===== config.mk =====
export PLATFORM = ihp-sg13g2
export DESIGN_NAME = req_encoder8to3
export DESIGN_NICKNAME = d
export VERILOG_FILES = /design/src/rtl/req_enc_pkg.sv /design/src/rtl/req_encoder8to3_prio.sv /design/src/rtl/req_encoder8to3.sv
export SDC_FILE = /design/constraint.sdc
export NUM_CORES = 1
export LEC_CHECK = 0
export ABC_AREA = 0
export BUFFER_PORTS_ARGS = -buffer_cell sg13g2_buf_4
export CAP_MARGIN = 40
export CELL_PAD_IN_SITES_DETAIL_PLACEMENT = 0
export CELL_PAD_IN_SITES_GLOBAL_PLACEMENT = 1
export CORE_AREA = 20 20 83 86
export DETAILED_ROUTE_END_ITERATION = 8
export DIE_AREA = 0 0 103 106
export PLACE_DENSITY = 0.81
export SYNTH_ARGS = -nofsm -noshare
export SYNTH_HDL_FRONTEND = slang
export SYNTH_SLANG_ARGS = --single-unit

===== constraint.sdc =====
create_clock -name clk -period 1 [get_ports clk]
set_input_delay 0.1 -clock clk [delete_from_list [all_inputs] [get_ports clk]]
set_output_delay 0.1 -clock clk [all_outputs]
set_load 0.02 [all_outputs]

===== src/rtl/req_enc_pkg.sv =====
// ----------------------------------------------------------------------------
// req_enc_pkg
// Shared constants and types for the sequential 8-to-3 request encoder.
//   N_IN            : number of request lines (fixed at 8)
//   IDX_W           : width of a request index (clog2(N_IN))
//   req_enc_state_t : handshake state (IDLE / PRESENT)
//   req_idx_t       : a request index / presented code
//   idx_to_onehot   : expands an index into a one-hot request mask
// ----------------------------------------------------------------------------
package req_enc_pkg;

    localparam int N_IN  = 8;
    localparam int IDX_W = 3;

    typedef enum logic {
        IDLE,
        PRESENT
    } req_enc_state_t;

    typedef logic [IDX_W-1:0] req_idx_t;

    // Turns a presented code back into the pending bit it refers to, so the
    // acked request can be cleared from the pending register.
    function automatic logic [N_IN-1:0] idx_to_onehot(input req_idx_t idx);
        logic [N_IN-1:0] one;
        one = {{(N_IN-1){1'b0}}, 1'b1};
        return one << idx;
    endfunction

endpackage


===== src/rtl/req_encoder8to3_prio.sv =====
// ----------------------------------------------------------------------------
// priority_enc8
// Purely combinational circular priority search over 8 request bits.
// The search begins at index 'start' and walks upward, wrapping 7 -> 0; the
// first set bit found is reported.
//   vec   [7:0] in  : request vector to search
//   start [2:0] in  : first index examined
//   idx   [2:0] out : index of the first set bit at or after start (0 if none)
//   found       out : at least one bit of vec is set
// ----------------------------------------------------------------------------
module priority_enc8
    import req_enc_pkg::*;
(
    input  logic [N_IN-1:0] vec,
    input  req_idx_t        start,
    output req_idx_t        idx,
    output logic            found
);

    req_idx_t cand;

    // Walk the candidates from the farthest offset back to offset 0 so that
    // the closest set bit to 'start' is the last one to be written and wins.
    // The 3-bit addition provides the 7 -> 0 wrap for free.
    always_comb begin
        idx   = '0;
        found = 1'b0;
        cand  = '0;
        for (int k = N_IN - 1; k >= 0; k--) begin
            cand = start + IDX_W'(k);
            if (vec[cand]) begin
                idx   = cand;
                found = 1'b1;
            end
        end
    end

endmodule


===== src/rtl/req_encoder8to3.sv =====
// ----------------------------------------------------------------------------
// req_encoder8to3
// Sequential 8-to-3 request encoder. Single-cycle requests are collected into
// a sticky pending register; one pending index at a time is presented as a
// 3-bit code with a valid/ack handshake.
//
// Ports:
//   clk            in  : system clock, all state changes on the rising edge
//   reset          in  : synchronous active-high reset
//   en             in  : request capture enable (req ignored when 0)
//   req      [7:0] in  : request lines, a high bit sets its pending bit
//   code     [2:0] out : index of the presented request, held while valid
//   valid          out : code is meaningful
//   ack            in  : consumer accepts code (ignored while valid=0)
//   pending  [7:0] out : current pending register
//   overflow       out : sticky, a request hit an already-pending bit
//
// Configuration:
//   REQ_ENC_RR_PRIORITY_EN : when defined, selection is round-robin starting
//                            just after the last granted index; when left
//                            undefined, the lowest pending index always wins.
// ----------------------------------------------------------------------------
module req_encoder8to3
    import req_enc_pkg::*;
(
    input  logic            clk,
    input  logic            reset,
    input  logic            en,
    input  logic [N_IN-1:0] req,
    output req_idx_t        code,
    output logic            valid,
    input  logic            ack,
    output logic [N_IN-1:0] pending,
    output logic            overflow
);

    req_enc_state_t  state;
    req_enc_state_t  state_next;
    req_idx_t        code_next;
    req_idx_t        last_grant;
    req_idx_t        last_grant_next;
    req_idx_t        search_start;
    req_idx_t        sel_idx;
    logic            sel_found;
    logic [N_IN-1:0] clr;
    logic [N_IN-1:0] set_bits;
    logic [N_IN-1:0] pending_next;
    logic            overflow_next;

`ifdef REQ_ENC_RR_PRIORITY_EN
    // Round-robin: start one past the last grant. last_grant resets to 7, so
    // the very first search starts at index 0.
    assign search_start = last_grant + 1'b1;
`else
    // Fixed priority: always start at index 0 so the lowest index wins.
    assign search_start = '0;
`endif

    // Selection always looks at the registered pending bits, never raw req,
    // so a request is only offered once it has been captured.
    priority_enc8 u_prio (
        .vec   (pending),
        .start (search_start),
        .idx   (sel_idx),
        .found (sel_found)
    );

    // State register plus the registered datapath. Everything resets
    // together, so a reset mid-transfer drops both the pending requests and
    // the presented code, and the ack of that cycle has no influence.
    always_ff @(posedge clk) begin
        if (reset) begin
            state      <= IDLE;
            code       <= '0;
            pending    <= '0;
            overflow   <= 1'b0;
            last_grant <= IDX_W'(N_IN - 1);
        end else begin
            state      <= state_next;
            code       <= code_next;
            pending    <= pending_next;
            overflow   <= overflow_next;
            last_grant <= last_grant_next;
        end
    end

    // Pending/overflow update. A bit is cleared only by an ack of the code
    // being presented; a new request on that same bit in the same cycle
    // re-arms it (set wins). Hitting a bit that stays pending is an overflow,
    // which includes re-requesting the presented bit without an ack.
    always_comb begin
        clr = '0;
        if (state == PRESENT && ack) begin
            clr = idx_to_onehot(code);
        end
        set_bits      = en ? req : '0;
        pending_next  = (pending & ~clr) | set_bits;
        overflow_next = overflow | (|(set_bits & pending & ~clr));
    end

    // Next-state logic for the two-state handshake. IDLE latches the selected
    // index as soon as anything is pending; PRESENT holds the code until the
    // consumer acks, which forces one IDLE cycle between grants.
    always_comb begin
        state_next      = state;
        code_next       = code;
        last_grant_next = last_grant;
        case (state)
            IDLE: begin
                if (sel_found) begin
                    state_next = PRESENT;
                    code_next  = sel_idx;
                end
            end
            PRESENT: begin
                if (ack) begin
                    state_next      = IDLE;
                    last_grant_next = code;
                end
            end
            default: begin
                state_next = IDLE;
            end
        endcase
    end

    // Output decode: the code is valid exactly while it is being presented.
    always_comb begin
        valid = (state == PRESENT);
    end

endmodule


===== ihp-sg13g2_excerpts/config.mk =====
# Some lines of ihp-sg13g2/config.mk
# A value set with ?= is a default, which the design's own settings replace.
export DONT_USE_CELLS += \
sg13g2_lgcp_1 \
sg13g2_sighold \
sg13g2_slgcp_1 \
sg13g2_dfrbp_2
export IO_PLACER_V ?= Metal2
export IO_PLACER_H ?= Metal3
export CORE_MARGIN ?= 17.5
export PLACE_DENSITY ?= 0.65
export MIN_ROUTING_LAYER    ?= Metal2
export MAX_ROUTING_LAYER    ?= Metal5

===== ihp-sg13g2_excerpts/tech.lef =====
# Some lines of ihp-sg13g2/lef/sg13g2_tech.lef
LAYER Metal2
  TYPE ROUTING ;
  DIRECTION VERTICAL ;
  PITCH 0.48 ;
  WIDTH 0.20 ;
END Metal2
LAYER Metal3
  TYPE ROUTING ;
  DIRECTION HORIZONTAL ;
  PITCH 0.42 ;
  WIDTH 0.20 ;
END Metal3
LAYER Metal4
  TYPE ROUTING ;
  DIRECTION VERTICAL ;
  PITCH 0.48 ;
  WIDTH 0.20 ;
END Metal4
LAYER Metal5
  TYPE ROUTING ;
  DIRECTION HORIZONTAL ;
  PITCH 0.42 ;
  WIDTH 0.20 ;
END Metal5
# Some lines of ihp-sg13g2/lef/sg13g2_stdcell.lef
SITE CoreSite
  CLASS CORE ;
  SIZE 0.48 BY 3.78 ;
END CoreSite

===== ihp-sg13g2_excerpts/setRC.tcl =====
# Some lines of ihp-sg13g2/setRC.tcl
# kohm/um and pF/um, for estimates until the routed wires are extracted.
set_layer_rc -layer Metal2 -resistance 2.53519E-03 -capacitance 1.69121E-04
set_layer_rc -layer Metal3 -resistance 1.54329E-03 -capacitance 1.82832E-04
set_layer_rc -layer Metal4 -resistance 6.31424E-04 -capacitance 1.66454E-04
set_layer_rc -layer Metal5 -resistance 6.84051E-04 -capacitance 8.57431E-05
set_wire_rc -signal -resistance 2.07259E-03 -capacitance 1.73072E-04
set_wire_rc -clock -resistance 2.48603E-03 -capacitance 1.44812E-04

===== ihp-sg13g2_excerpts/cells.lib =====
/* Excerpt of the cell library that the flow read, with its values unchanged. Cells: for some kinds
   of gate, the type with the most instances after synthesis of run 1. It also covers part of the
   worst setup path after layout of run 1. Some of that path's arcs have their delay table, with
   only the index points near the path's slews and loads. Further tables are examples, with their
   first few index points only. Everything else is left out. */
/* ihp-sg13g2/lib/sg13g2_stdcell_typ_1p20V_25C.lib */
library (sg13g2_stdcell_typ_1p20V_25C) {
  delay_model : table_lookup;
  capacitive_load_unit (1,pf);
  leakage_power_unit : "1pW";
  time_unit : "1ns";
  voltage_unit : "1V";
  nom_temperature : 25;
  nom_voltage : 1.2;
  operating_conditions (sg13g2_stdcell_typ_1p20V_25C) {
    process : 1;
    temperature : 25;
    voltage : 1.2;
  }
  power_lut_template (POWER_7x7ds1) {
    variable_1 : input_transition_time;
    variable_2 : total_output_net_capacitance;
  }
  lu_table_template (TIMING_DELAY_7x7ds1) {
    variable_1 : input_net_transition;
    variable_2 : total_output_net_capacitance;
  }
  power_lut_template (passive_POWER_7x1ds1) {
    variable_1 : input_transition_time;
  }
  cell (sg13g2_a21oi_1) {
    area : 9.072;
    pin (Y) {
      direction : "output";
      function : "!((A1*A2)+B1)";
      max_capacitance : 0.3;
      timing () {
        related_pin : "A2";
        timing_sense : negative_unate;
        timing_type : combinational;
        cell_fall (TIMING_DELAY_7x7ds1) {
          index_1 ("0.0186, 0.0966");
          index_2 ("0.001, 0.0234");
          values ( \
            "0.0437264, 0.138243", \
            "0.0725252, 0.175583" \
          );
        }
      }
    }
    pin (A1) {
      direction : "input";
      capacitance : 0.00301392;
    }
    pin (A2) {
      direction : "input";
      capacitance : 0.00304949;
    }
    pin (B1) {
      direction : "input";
      capacitance : 0.00287829;
    }
  }
  cell (sg13g2_dfrbpq_1) {
    area : 48.9888;
    cell_leakage_power : 510.516;
    pin (Q) {
      direction : "output";
      function : "IQ";
      max_capacitance : 0.3;
    }
    pin (CLK) {
      direction : "input";
      capacitance : 0.00276968;
      internal_power () {
        rise_power (passive_POWER_7x1ds1) {
          index_1 ("0.0186, 0.0966, 0.174");
          values ( \
            "0.0110468, 0.0106605, 0.0106869" \
          );
        }
      }
    }
    pin (D) {
      direction : "input";
      capacitance : 0.00141962;
    }
    pin (RESET_B) {
      direction : "input";
      capacitance : 0.00508666;
    }
    ff (IQ,IQN) {
      clear : "RESET_B'";
      clocked_on : "CLK";
      next_state : "D";
    }
  }
  cell (sg13g2_nand2_1) {
    area : 7.2576;
    cell_leakage_power : 81.2456;
    pin (Y) {
      direction : "output";
      function : "!(A*B)";
      max_capacitance : 0.3;
    }
    pin (A) {
      direction : "input";
      capacitance : 0.00288593;
    }
    pin (B) {
      direction : "input";
      capacitance : 0.00297812;
    }
  }
  cell (sg13g2_nand3_1) {
    area : 9.072;
    pin (Y) {
      direction : "output";
      function : "!(A*B*C)";
      max_capacitance : 0.3;
      timing () {
        related_pin : "B";
        timing_sense : negative_unate;
        timing_type : combinational;
        cell_fall (TIMING_DELAY_7x7ds1) {
          index_1 ("0.0186, 0.0966");
          index_2 ("0.001, 0.0234");
          values ( \
            "0.0533148, 0.188643", \
            "0.0793009, 0.223065" \
          );
        }
      }
    }
    pin (A) {
      direction : "input";
      capacitance : 0.00287977;
    }
    pin (B) {
      direction : "input";
      capacitance : 0.00300949;
    }
    pin (C) {
      direction : "input";
      capacitance : 0.00297917;
    }
  }
  cell (sg13g2_nor2_1) {
    area : 7.2576;
    cell_leakage_power : 82.9235;
    pin (Y) {
      direction : "output";
      function : "!(A+B)";
      max_capacitance : 0.3;
    }
    pin (A) {
      direction : "input";
      capacitance : 0.00304068;
    }
    pin (B) {
      direction : "input";
      capacitance : 0.00291906;
    }
  }
  cell (sg13g2_nor4_2) {
    area : 21.7728;
    pin (Y) {
      direction : "output";
      function : "!(A+B+C+D)";
      max_capacitance : 0.6;
      timing () {
        related_pin : "C";
        timing_sense : negative_unate;
        timing_type : combinational;
        cell_rise (TIMING_DELAY_7x7ds1) {
          index_1 ("0.0186, 0.0966");
          index_2 ("0.001, 0.0468");
          values ( \
            "0.0914896, 0.366506", \
            "0.115165, 0.392629" \
          );
        }
      }
    }
    pin (A) {
      direction : "input";
      capacitance : 0.00575888;
    }
    pin (B) {
      direction : "input";
      capacitance : 0.00571716;
    }
    pin (C) {
      direction : "input";
      capacitance : 0.00567206;
    }
    pin (D) {
      direction : "input";
      capacitance : 0.00553397;
    }
  }
  cell (sg13g2_o21ai_1) {
    area : 9.072;
    cell_leakage_power : 126.64;
    pin (Y) {
      direction : "output";
      function : "!((A1+A2)*B1)";
      max_capacitance : 0.3;
      timing () {
        related_pin : "A1";
        timing_sense : negative_unate;
        timing_type : combinational;
        cell_rise (TIMING_DELAY_7x7ds1) {
          index_1 ("0.0966, 0.174");
          index_2 ("0.001, 0.0234, 0.039");
          values ( \
            "0.0953483, 0.256032, 0.363672", \
            "0.113884, 0.283765, 0.391799" \
          );
        }
      }
      internal_power () {
        related_pin : "B1";
        rise_power (POWER_7x7ds1) {
          index_1 ("0.0186, 0.0966");
          index_2 ("0.001, 0.0234, 0.039");
          values ( \
            "0.00172614, 0.00224959, 0.00224182", \
            "0.00156982, 0.00200902, 0.00204874" \
          );
        }
      }
    }
    pin (A1) {
      direction : "input";
      capacitance : 0.00337155;
    }
    pin (A2) {
      direction : "input";
      capacitance : 0.0033406;
    }
    pin (B1) {
      direction : "input";
      capacitance : 0.00320963;
    }
  }
}

After elaboration in Yosys (flattened, before gate mapping)
Cells that the tools add are included.

Flip-flop bits (word level): 13. Latch bits: 0. Memory bits (writable): 0. Memory bits (read-only): 0. Input port bits: 12. Output and inout port bits: 13. Word-level logic and storage cells: 36. Memories: 0.

Add/sub/neg operators: 0. Multiply operators: 0. Divide/modulo/power cells: 0. Order comparisons: 0. Equality and inequality tests: 0. Shift-type cells: 1. Muxes and demuxes: 21. Bitwise logic cells: 7. Reduce and logical (&&, ||, !) cells: 3.

Operator list (count): 8-bit bitwise AND (3); 3-bit two-way mux (8); 8-bit two-way mux (2); 1-bit two-way mux (10); 8-bit NOT (1); 8-bit OR (1); 8-bit OR reduction (1); 1-bit by 3-bit << shifter with 8-bit output, first input constant (1); 1-bit one-hot mux with 2 select lines (1); 2-bit AND reduction (1); 1-bit logical AND (1); 1-bit NOT (1); 1-bit OR (1).

Longest topological paths before layout
Gate-level depths: netlist of run 1.

Depth after elaboration: 10. Gate-level depth with buffers: 5.

Hierarchy
A second synthesis of run 1 with hierarchy kept.

Cells, all modules: 209. Area, all modules: 2975.2 µm².

Modules (own cells, without submodules): priority_enc8 (instances 1, cells each 132, area each 1763.5 µm², sequential area each 0.0 µm²); req_encoder8to3 (instances 1, cells each 77, area each 1211.8 µm², sequential area each 636.9 µm²).

Least setup slack after synthesis of run 1
Ideal clock, no wire load.

Kind: reg-to-reg. Start: reg state (netlist: valid). End: reg overflow. Setup time: 127 ps. Arrival time: 851 ps. Required time: 873 ps. Slack: 22 ps. Stages on the path, launching flop included: 6. Buffers on the path: 0. Cell sequence: dfrbpq_1 > nand3b_1 > o21ai_1 > o21ai_1 > nor4_1 > a21oi_1.

Longest elaborated chain between the ends: 6.

Ends and longest elaborated chain: from (decl) (RTL line req_encoder8to3.sv:37) `req_enc_state_t state;`; from (signal assigned) (RTL line req_encoder8to3.sv:79) `state <= state_next;`; 1-bit logical AND (RTL line req_encoder8to3.sv:93) `if (state == PRESENT && ack) begin`; 8-bit two-way mux (RTL line req_encoder8to3.sv:93); 8-bit NOT (RTL line req_encoder8to3.sv:98) `overflow_next = overflow | (|(set_bits & pending & ~clr));`; 8-bit bitwise AND (RTL line req_encoder8to3.sv:98); 8-bit OR reduction (RTL line req_encoder8to3.sv:98); 1-bit OR (RTL line req_encoder8to3.sv:98); to (signal assigned) (RTL line req_encoder8to3.sv:82) `overflow <= overflow_next;`; to (decl) (RTL line req_encoder8to3.sv:34) `output logic overflow`.

Every way passes these cells. A chain may end at the register's enable or synchronous reset.

Worst setup path after layout of run 1
Same ends and word-level chain as after synthesis.

Cells and area after synthesis of run 1, for the excerpt's cell types
Instances and area: dfrbpq_1 (count 13, total area 636.9 µm²); nor2_1 (count 13, total area 94.3 µm²); o21ai_1 (count 12, total area 108.9 µm²); nand2_1 (count 11, total area 79.8 µm²); a21oi_1 (count 10, total area 90.7 µm²); nand3_1 (count 2, total area 18.1 µm²); types not in the excerpt (13) (count 32, total area 290.2 µm²); total (count 93, total area 1319.0 µm²).

Slew, load and delay along the final worst setup path of run 1
Extracted parasitics: loads include the wires, and delays are computed at the effective capacitance, not at the whole load.

Kind: reg-to-reg. Clock arrival at the launching flip-flop: 0.1721 ns.

Arcs: dfrbpq_2 (pins CLK -> Q, transitions rise -> rise, wire delay to the input 0.0000 ns, input slew 0.0774 ns, output load 0.0256 pF, cell delay 0.2342 ns, output arrival 0.4062 ns); nand3_1 (pins B -> Y, transitions rise -> fall, wire delay to the input 0.0004 ns, input slew 0.0635 ns, output load 0.0136 pF, cell delay 0.1469 ns, output arrival 0.5535 ns); o21ai_1 (pins A1 -> Y, transitions fall -> rise, wire delay to the input 0.0001 ns, input slew 0.1339 ns, output load 0.0071 pF, cell delay 0.1492 ns, output arrival 0.7029 ns); o21ai_1 (pins B1 -> Y, transitions rise -> fall, wire delay to the input 0.0001 ns, input slew 0.1107 ns, output load 0.0073 pF, cell delay 0.0862 ns, output arrival 0.7892 ns); nor4_2 (pins C -> Y, transitions fall -> rise, wire delay to the input 0.0001 ns, input slew 0.0665 ns, output load 0.0035 pF, cell delay 0.1212 ns, output arrival 0.9105 ns); a21oi_1 (pins A2 -> Y, transitions rise -> fall, wire delay to the input 0.0000 ns, input slew 0.0952 ns, output load 0.0021 pF, cell delay 0.0770 ns, output arrival 0.9874 ns).

Arrival time: 0.9874 ns. Required time: 1.0602 ns. Slack: 0.0728 ns.

==> out/metrics.yaml, run 1 <==
logic_synthesis:
  synth_comb_area_leader: "simple AND/OR/NAND/NOR gates"
  syn_area_sq_mm: 0.00132
  synth_xor_area_share_pct: 0
  synthCells: 93
  synth_cell_types: 19
  synth-compound-area-share_pct: 17.9
  ys_warn_count: 1
  syn_area_per_cell_sq_um: 14.2
  synthSimpleGateAreaFrac_pct: 28.5
  ys_ff_latch: 13
  yosysSeqAreaShare_pct: 48.3
  muxShareOfSynthArea_pct: 0
clock_network:
  cts_buffer_depth: 2
  numCtsBuffers: 3
  h-tree-depth: 1
  clock-sinks: 13
  cts_tree: "built"
  path_clk_slew_ps: 80
  clock_latency_ps: 170
  cts_root_buf: "buf_2"
timing:
  post-route-period-util_pct: 92.7
  slew_viol_final: 0
  worst_clock_skew_ps: 2.01
  min_period_ps: 927
  maxSlewHeadroom_pct: 93.8
  rsz0062_at_grt: "true"
  drv_fanout: 0
  hold_violations: 0
  tightest_slew_ps: 155
  fmax_ghz: 1.08
  finalSetupTns_ps: 0
  final-setup-viol-count: 0
routing:
  drc: 0
  dr.pass1.iters: 4
  ant_nets: 0
  wl_metal3_um: 1490
  initialDrtViolationCount: 36
  drt_wl_total_um: 3130
  vias_per_cell: 5.27
  wl_per_cell_um: 21.3
  wl_metal2_um: 1570
  num_vias: 775
  dr_wl_metal4_um: 69
power:
  pwr-share-seq_pct: 64.6
  max-vdd-ir-drop_v: 0.00203
  powerDensity_mw_per_mm2: 619
  power_leakage_nw: 123
  p_sw_share_pct: 22.0
  p_clk_share_pct: 14.4
  p_int_mw: 0.936
  power_frac_comb_pct: 21.0
  switchingPower_mw: 0.264
cells_and_area:
  fill_cells: 236
  final_cells: 147
  utilization_pct: 51.4
  area_growth_pct: 47.0
  nets: 160
  diodes: 0
  layout-drive-gt1-share_pct: 24.5
placed_design:
  dp.cells: 142
  io_buffer_count: 24
  gp_congestion: 0.516
  dp_hpwl_um: 2680
die:
  die_h_um: 106
  start_util_pct: 35.0
  die_x_um: 103
  ioPinCount: 25
  die-area_sq_mm: 0.0109
  taps: 0
  rows: 16
  core_area_sq_mm: 0.00377
critical_path:
  worstPathRequired_ps: 1060
  cpPeakStageDelay_ps: 230
  worstPathMaxFanout: 6
  worstPathCellList: "nand3_1, o21ai_1, o21ai_1, nor4_2, a21oi_1"
  cp_common_cell: "o21ai_1"
  startpoint_type: "register"
  worstPathArrival_ps: 990
  crit_type: "reg -> reg"
  critPathSlowestCell: "dfrbpq_2"
  end_kind: "register"
min_path:
  hp-class: "in -> reg"
grt:
  grt_start_max_net_pins: 8
  grtUsageTotal_pct: 4.31
  grt_pass1_wl_um: 5130
  antenna_found_initial: 0
  grt_pass1_vias: 836
  overflow: 0
job:
  max_cap_viol_count: 0
status:
  outcome: "completed"
layer usage:
layer / vias to the layer above / GRT usage (%) / share of wire (%)
Metal5: - / 0 / 0
Metal4: 0 / 0 / 2.2
Metal3: 17 / 7.04 / 48
Metal2: 334 / 10.7 / 50
Metal1: 424 / - / -
timing repair:
item / 4_1_cts / 5_1_grt
hold buffers: 0 / 0
endpoints found under the hold margin: 0 / 0
setup endpoints to repair: 1 / 3
gates cloned: 0 / 0
setup buffers: 0 / 1
gates resized for setup: 1 / 7
pin swaps: 1 / 1
cells in the mapped netlist (all sizes together):
library cell  count  area (sq um)
and3              3          38.1
nand3b            2          25.4
buf               2          14.5
nand3             2          18.1
inv               9          49.0
nand2b            2          18.1
o21ai            12           109
a21oi            10          90.7
nor2b             2          18.1
a221oi            1          14.5
and2              1          9.07
nor3              3          27.2
nor2             13          94.3
dfrbpq           13           637
nand2            11          79.8
a22oi             2          21.7
tiehi             1          7.26
or4               1          14.5
nor4              3          32.7
placed cells by master (no fill, tap or decap), types with 4 or more instances in the layout:
| cell | synthesis | routed |
|---|---|---|
| dfrbpq_2 | 0 | 4 |
| inv_1 | 9 | 10 |
| dfrbpq_1 | 13 | 9 |
| buf_4 | 0 | 25 |
| nand2_1 | 11 | 10 |
| buf_1 | 2 | 15 |
| o21ai_1 | 12 | 12 |
| nor2_1 | 13 | 13 |
| a21oi_1 | 10 | 10 |
| tiehi | 1 | 13 |
final timing paths:
path	startpoint	endpoint	slack [ps]	cells past startpoint
max	valid$_SDFF_PP0_	overflow$_SDFF_PP0_	70	5
min	reset	code[1]$_SDFFE_PP0P_	70	2
min reg2reg	code[2]$_SDFFE_PP0P_	code[2]$_SDFFE_PP0P_	350	2
max reg2reg	valid$_SDFF_PP0_	overflow$_SDFF_PP0_	70	5
worst max-delay path, delay by kind of cell, from the launching register on:
family | cells | cell delay, ps
simple gates | 2 | 270
compound gates | 3 | 320
flops | 1 | 230
per-stage QoR:
stage / setup slack (ps) / instance area (sq um) / hold WS, ps / power [mW]
after floorplan: 21.9 / 1410 / 210 / 0.902
after global placement: 46.3 / 1850 / 258 / 1.03
after detailed placement: 11.3 / 1850 / 258 / 1.03
after CTS: 0.248 / 1880 / 61.3 / 1.19
after global routing: -5.09 / 1940 / 51.7 / 1.26
final: 72.8 / 1940 / 66.4 / 1.20
sequential cells by signal, indices dropped and copies added (netlist names):
register,flops
pending,8
code,3
overflow,1
valid,1
cells by family after synthesis:
kind of cell | count (synthesis)
AND/OR/NAND/NOR | 43
flip-flops | 13
buffers and inverters | 11
AO/OA/AOI/OAI | 25
other | 1
area by class of cell:
| cell class | count | area (sq um) | share of cell area (%) |
|---|---|---|---|
| tie cells | 13 | 94.3 | 4.86 |
| clock inverters | 1 | 5.44 | 0.281 |
| repair buffers | 40 | 472 | 24.3 |
| multi-input cells | 68 | 648 | 33.4 |
| flip-flops and latches | 13 | 644 | 33.2 |
| inverters | 9 | 49.0 | 2.53 |
| clock buffers | 3 | 27.2 | 1.40 |
power by group through the flow:
stage	Clock [mW]	Combinational, mW	Sequential (mW)
after floorplan	0	0.0898	0.812
after global routing	0.198	0.279	0.778
after CTS	0.179	0.245	0.770
after global placement	0	0.244	0.782
final	0.172	0.252	0.776
after detailed placement	0	0.244	0.784
(Power assumes the default switching activity.)
==> run 2: changes to the inputs <==
Settings changed: CORE_AREA 20 20 83 86 to not set, CORE_MARGIN set to 20, CORE_UTILIZATION set to 34, DIE_AREA 0 0 103 106 to not set, PLACE_DENSITY 0.81 to 0.84.
Clock period 1 ns to 0.8 ns, I/O delays scaled along.
==> out/metrics.yaml, run 2 (synthesized netlist as in run 1, its figures left out) <==
critical_path:
  worstPathArrival_ps: 990
  cp_common_cell: "nor2b_1"
  crit_type: "reg -> reg"
  r2r-start: "code[1]$_SDFFE_PP0P_"
  critPathSlowestCell: "dfrbpq_2"
  cpPeakStageDelay_ps: 230
  timing.rr.end: "overflow$_SDFF_PP0_"
  startpoint_type: "register"
  cp_top_family: "simple AND/OR/NAND/NOR gates"
  critPathBufInv: 0
  crit_path_start: "code[1]$_SDFFE_PP0P_"
  end_kind: "register"
  r2r_slack_ps: -130
  worstPathCellList: "nor2b_1, nor2b_1, o21ai_1, nor4_2, a21oi_1"
  worstPathMaxFanout: 6
  cp.depth: 5
  worstPathRequired_ps: 860
  cp-endpoint: "overflow$_SDFF_PP0_"
  worst_r2r_path_depth: 5
clock_network:
  numCtsBuffers: 3
  h-tree-depth: 1
  clock-sinks: 13
  hold_buffers: 0
  cts_tree: "built"
  clock_latency_ps: 170
  cts_root_buf: "buf_2"
  path_clk_slew_ps: 80
  cts_buffer_depth: 2
die:
  rows: 15
  die_x_um: 102
  ioPinCount: 25
  taps: 0
  die_h_um: 102
  core_area_sq_mm: 0.00351
  die-area_sq_mm: 0.0105
  start_util_pct: 37.6
power:
  pwr-share-seq_pct: 63.5
  powerDensity_mw_per_mm2: 726
  p_sw_share_pct: 21.9
  p_clk_share_pct: 13.6
  switchingPower_mw: 0.339
  finalPower_mw: 1.54
  max-vdd-ir-drop_v: 0.00675
  power_leakage_nw: 93.0
  p_int_mw: 1.20
  power_frac_comb_pct: 22.9
timing:
  hold_violations: 0
  post-route-period-util_pct: 116
  final-setup-viol-count: 7
  maxSlewHeadroom_pct: 93.1
  worst_clock_skew_ps: 7.57
  tightest_slew_ps: 173
  min_period_ps: 927
  whs_ps: 39.4
  finalSetupTns_ps: -340
  rsz0062_at_grt: "true"
  slew_viol_final: 0
  fin_ws_ps: -127
  drv_fanout: 0
  fmax_ghz: 1.08
placed_design:
  dp.cells: 158
  dp_hpwl_um: 2690
  io_buffer_count: 24
  gp_congestion: 0.537
  placed_area_sq_mm: 0.00201
status:
  violations: "negative setup slack"
  outcome: "complete, but fails checks"
routing:
  drc: 0
  dr.pass1.iters: 4
  vias_per_cell: 5.14
  drt_wl_total_um: 3230
  wl_per_cell_um: 19.5
  wl_metal2_um: 1650
  wl_metal3_um: 1480
  num_vias: 853
  dr_wl_metal4_um: 102
  initialDrtViolationCount: 75
  ant_nets: 0
grt:
  grt_pass1_vias: 853
  grt_pass1_wl_um: 5230
  grt_start_max_net_pins: 8
  overflow: 0
  grtUsageTotal_pct: 4.43
  antenna_found_initial: 0
cells_and_area:
  diodes: 0
  multi_input_area_sq_um: 679
  largest_reg_flops: 8
  stdcell_area_sq_mm: 0.00213
  nets: 179
  area_growth_pct: 61.2
  final_cells: 166
  most-common-layout-cells: "buf_1 (32), buf_4 (25), tiehi (13)"
  regMostFlops: "pending"
  seqCellArea_sq_um: 659
  layout-drive-gt1-share_pct: 31.3
  layout_commonest_cell: "buf_1"
  fill_cells: 223
  reg_top3: "pending: 8 flops, code: 3 flops"
min_path:
  hp-class: "in -> reg"
job:
  max_cap_viol_count: 0
## run 2: cell count changes in the layout (fill, tap and decap cells not counted), moves of 2 or more
cell and change:
dfrbpq_1 -8, dfrbpq_2 +8, a21oi_1 -3, buf_1 +17, a21oi_2 +3, buf_2 +2
## run 2: layout make-up
class / instances / area share [%]
multi-input cells: 68 / 31.9
flip-flops and latches: 13 / 31.0
repair buffers: 59 / 28.8
tie cells: 13 / 4.44
inverters: 9 / 2.30
clock buffers: 3 / 1.28
clock inverters: 1 / 0.256
## run 2: layer usage
metal   track usage [%]  share of wire, %
Metal2             10.8                51
Metal3             7.35                46
Metal4                0               3.2
Metal5                0                 0
## run 2: worst reg2reg max path: stages, from the launching register on
cell,delay [ps]
dfrbpq_2,230
nor2b_1,140
nor2b_1,160
o21ai_1,100
nor4_2,120
a21oi_1,80
## run 2: how the worst min path moves through the flow
stage / slack (ps) / cells past startpoint / from / to
6_report: 40 / 2 / reset / pending[5]$_SDFF_PP0_
5_1_grt: 20 / 2 / reset / pending[5]$_SDFF_PP0_
4_1_cts: 30 / 2 / reset / pending[5]$_SDFF_PP0_
3_5_place_dp: 230 / 2 / reset / pending[5]$_SDFF_PP0_
3_3_place_gp: 230 / 2 / reset / pending[5]$_SDFF_PP0_
2_1_floorplan: 190 / 2 / req[7] / pending[7]$_SDFF_PP0_
## run 2: what timing repair did
| item | CTS | global route |
|---|---|---|
| gates resized for setup | 4 | 6 |
| pin swaps | 7 | 7 |
| setup buffers | 20 | 0 |
| endpoints found under the setup margin | 9 | 12 |
## run 2: through the flow
step	util [%]	worst slack, ps
2_1_floorplan	-	-102
3_3_place_gp	57.2	-101
3_5_place_dp	57.2	-157
4_1_cts	59.7	-138
5_1_grt	60.6	-193
6_report	60.6	-127
## run 2: power groups by stage
stage / Combinational [mW] / Sequential (mW) / Clock, mW
floorplan: 0.116 / 1.03 / 0
global placement: 0.329 / 0.994 / 0
detailed placement: 0.330 / 0.997 / 0
CTS: 0.347 / 0.978 / 0.221
global route: 0.390 / 0.981 / 0.244
finish: 0.354 / 0.980 / 0.210
==> run 3: changes to the inputs <==
Settings changed: SETUP_SLACK_MARGIN set to 0.2.
==> out/metrics.yaml, run 3 (synthesized netlist as in run 1, its figures left out) <==
min_path:
  hp-class: "in -> reg"
  whs_path_depth: 2
  min_to: "pending[5]$_SDFF_PP0_"
  hp-start: "reset"
routing:
  ant_nets: 0
  initialDrtViolationCount: 85
  dr.pass1.iters: 4
  drc: 0
  vias_per_cell: 5.15
  drt_wl_total_um: 4020
  wl_per_cell_um: 22.1
  num_vias: 938
power:
  power_leakage_nw: 82.9
  p_int_mw: 1.37
  powerDensity_mw_per_mm2: 657
  switchingPower_mw: 0.408
  pwr-share-seq_pct: 55.4
  max-vdd-ir-drop_v: 0.00358
  p_clk_share_pct: 12.5
  p_sw_share_pct: 22.9
  power_frac_comb_pct: 32.1
placed_design:
  gp_congestion: 0.537
  dp.cells: 158
  io_buffer_count: 24
  post-place-ws_ps: -191
  dp_hpwl_um: 2720
clock_network:
  h-tree-depth: 1
  cts_buffer_depth: 2
  hold_buffers: 0
  numCtsBuffers: 3
  clock-sinks: 13
  clock_latency_ps: 180
  path_clk_slew_ps: 80
  cts_root_buf: "buf_2"
  cts_tree: "built"
critical_path:
  startpoint_type: "register"
  worst_r2r_path_depth: 6
  worstPathArrival_ps: 1040
  worstPathMaxFanout: 5
  critPathSlowestCell: "dfrbpq_2"
  end_kind: "register"
  cpPeakStageDelay_ps: 230
  timing.rr.end: "overflow$_SDFF_PP0_"
  worstPathRequired_ps: 870
  crit_type: "reg -> reg"
  worstPathCellList: "nand3_1, buf_2, o21ai_1, nor2_1, a221oi_1, a21oi_1"
  r2r_slack_ps: -170
  r2r-start: "code[2]$_SDFFE_PP0P_"
grt:
  antenna_found_initial: 0
  grt_pass1_wl_um: 6240
  grt_pass1_vias: 994
  overflow: 0
  grt_start_max_net_pins: 8
  grtUsageTotal_pct: 5.30
die:
  die_h_um: 102
  die_x_um: 102
  start_util_pct: 37.6
  core_area_sq_mm: 0.00351
  ioPinCount: 25
  die-area_sq_mm: 0.0105
  rows: 15
  taps: 0
cells_and_area:
  reg_top3: "pending: 8 flops, code: 3 flops"
  multi_input_area_sq_um: 719
  largest_reg_flops: 8
  regMostFlops: "pending"
  area_growth_pct: 106
  nets: 195
  most-common-layout-cells: "buf_1 (31), buf_4 (14), buf_8 (14)"
  layout-drive-gt1-share_pct: 42.9
  utilization_pct: 77.2
  fill_cells: 140
  final_cells: 182
  layout_commonest_cell: "buf_1"
  diodes: 0
  seqCellArea_sq_um: 659
timing:
  tightest_slew_ps: 157
  post-route-period-util_pct: 121
  slew_viol_final: 0
  fin_ws_ps: -171
  maxSlewHeadroom_pct: 93.7
  min_period_ps: 971
  fmax_ghz: 1.03
  worst_clock_skew_ps: 7.07
  drv_fanout: 0
  final-setup-viol-count: 10
  whs_ps: 28.9
  rsz0062_at_grt: "true"
  hold_violations: 0
job:
  max_cap_viol_count: 0
status:
  outcome: "complete, but fails checks"
  violations: "negative setup slack"
run 3: cell types whose count changed in the layout (fill, tap and decap cells not counted), sizes merged:
cell	before	now
buf	62	78
run 3: repair_timing:
item / CTS / global route
endpoints found under the setup margin: 26 / 26
hold endpoints to repair: 0 / 0
setup buffers: 14 / 6
pin swaps: 14 / 7
gates resized for setup: 45 / 18
run 3: how the worst max path moves through the flow:
| stage | start | endpoint | depth (start not counted) |
|---|---|---|---|
| 2_1_floorplan | valid$_SDFF_PP0_ | overflow$_SDFF_PP0_ | 5 |
| 3_3_place_gp | code[2]$_SDFFE_PP0P_ | overflow$_SDFF_PP0_ | 5 |
| 3_5_place_dp | code[2]$_SDFFE_PP0P_ | overflow$_SDFF_PP0_ | 5 |
| 4_1_cts | code[2]$_SDFFE_PP0P_ | overflow$_SDFF_PP0_ | 6 |
| 5_1_grt | code[1]$_SDFFE_PP0P_ | overflow$_SDFF_PP0_ | 6 |
| 6_report | code[2]$_SDFFE_PP0P_ | overflow$_SDFF_PP0_ | 6 |
run 3: cell type report:
| class | count | area share [%] |
|---|---|---|
| Timing Repair Buffer | 75 | 42.7 |
| Inverter | 9 | 1.81 |
| Clock buffer | 3 | 1.00 |
| Sequential cell | 13 | 24.3 |
| Clock inverter | 1 | 0.201 |
| Tie cell | 13 | 3.48 |
| Multi-Input combinational cell | 68 | 26.5 |
run 3: worst max-delay path, delay by kind of cell, from the launching register on:
family	cells	cell delay, ps
AND/OR/NAND/NOR	2	210
AO/OA/AOI/OAI	3	310
buffers and inverters	1	120
flip-flops	1	230
run 3: per-layer routing:
metal   part of all wire (%)  wire, um  track usage [%]
Metal2                    57      2270             13.7
Metal3                    41      1660             8.24
Metal4                   2.1        83                0
Metal5                     0         0                0
run 3: stage by stage:
step	setup TNS [ps]	total power, mW	area (sq um)
5_1_grt	-1350	1.86	2710
6_report	-799	1.78	2710
2_1_floorplan	-102	1.15	1450
3_5_place_dp	-461	1.33	2010
4_1_cts	-613	1.73	2580
3_3_place_gp	-236	1.32	2010
run 3: power by group through the flow:
stage,logic (mW),clock network (mW),registers [mW]
2_1_floorplan,0.117,0,1.03
3_3_place_gp,0.327,0,0.998
3_5_place_dp,0.328,0,1.00
4_1_cts,0.511,0.232,0.985
5_1_grt,0.611,0.258,0.987
6_report,0.572,0.223,0.987
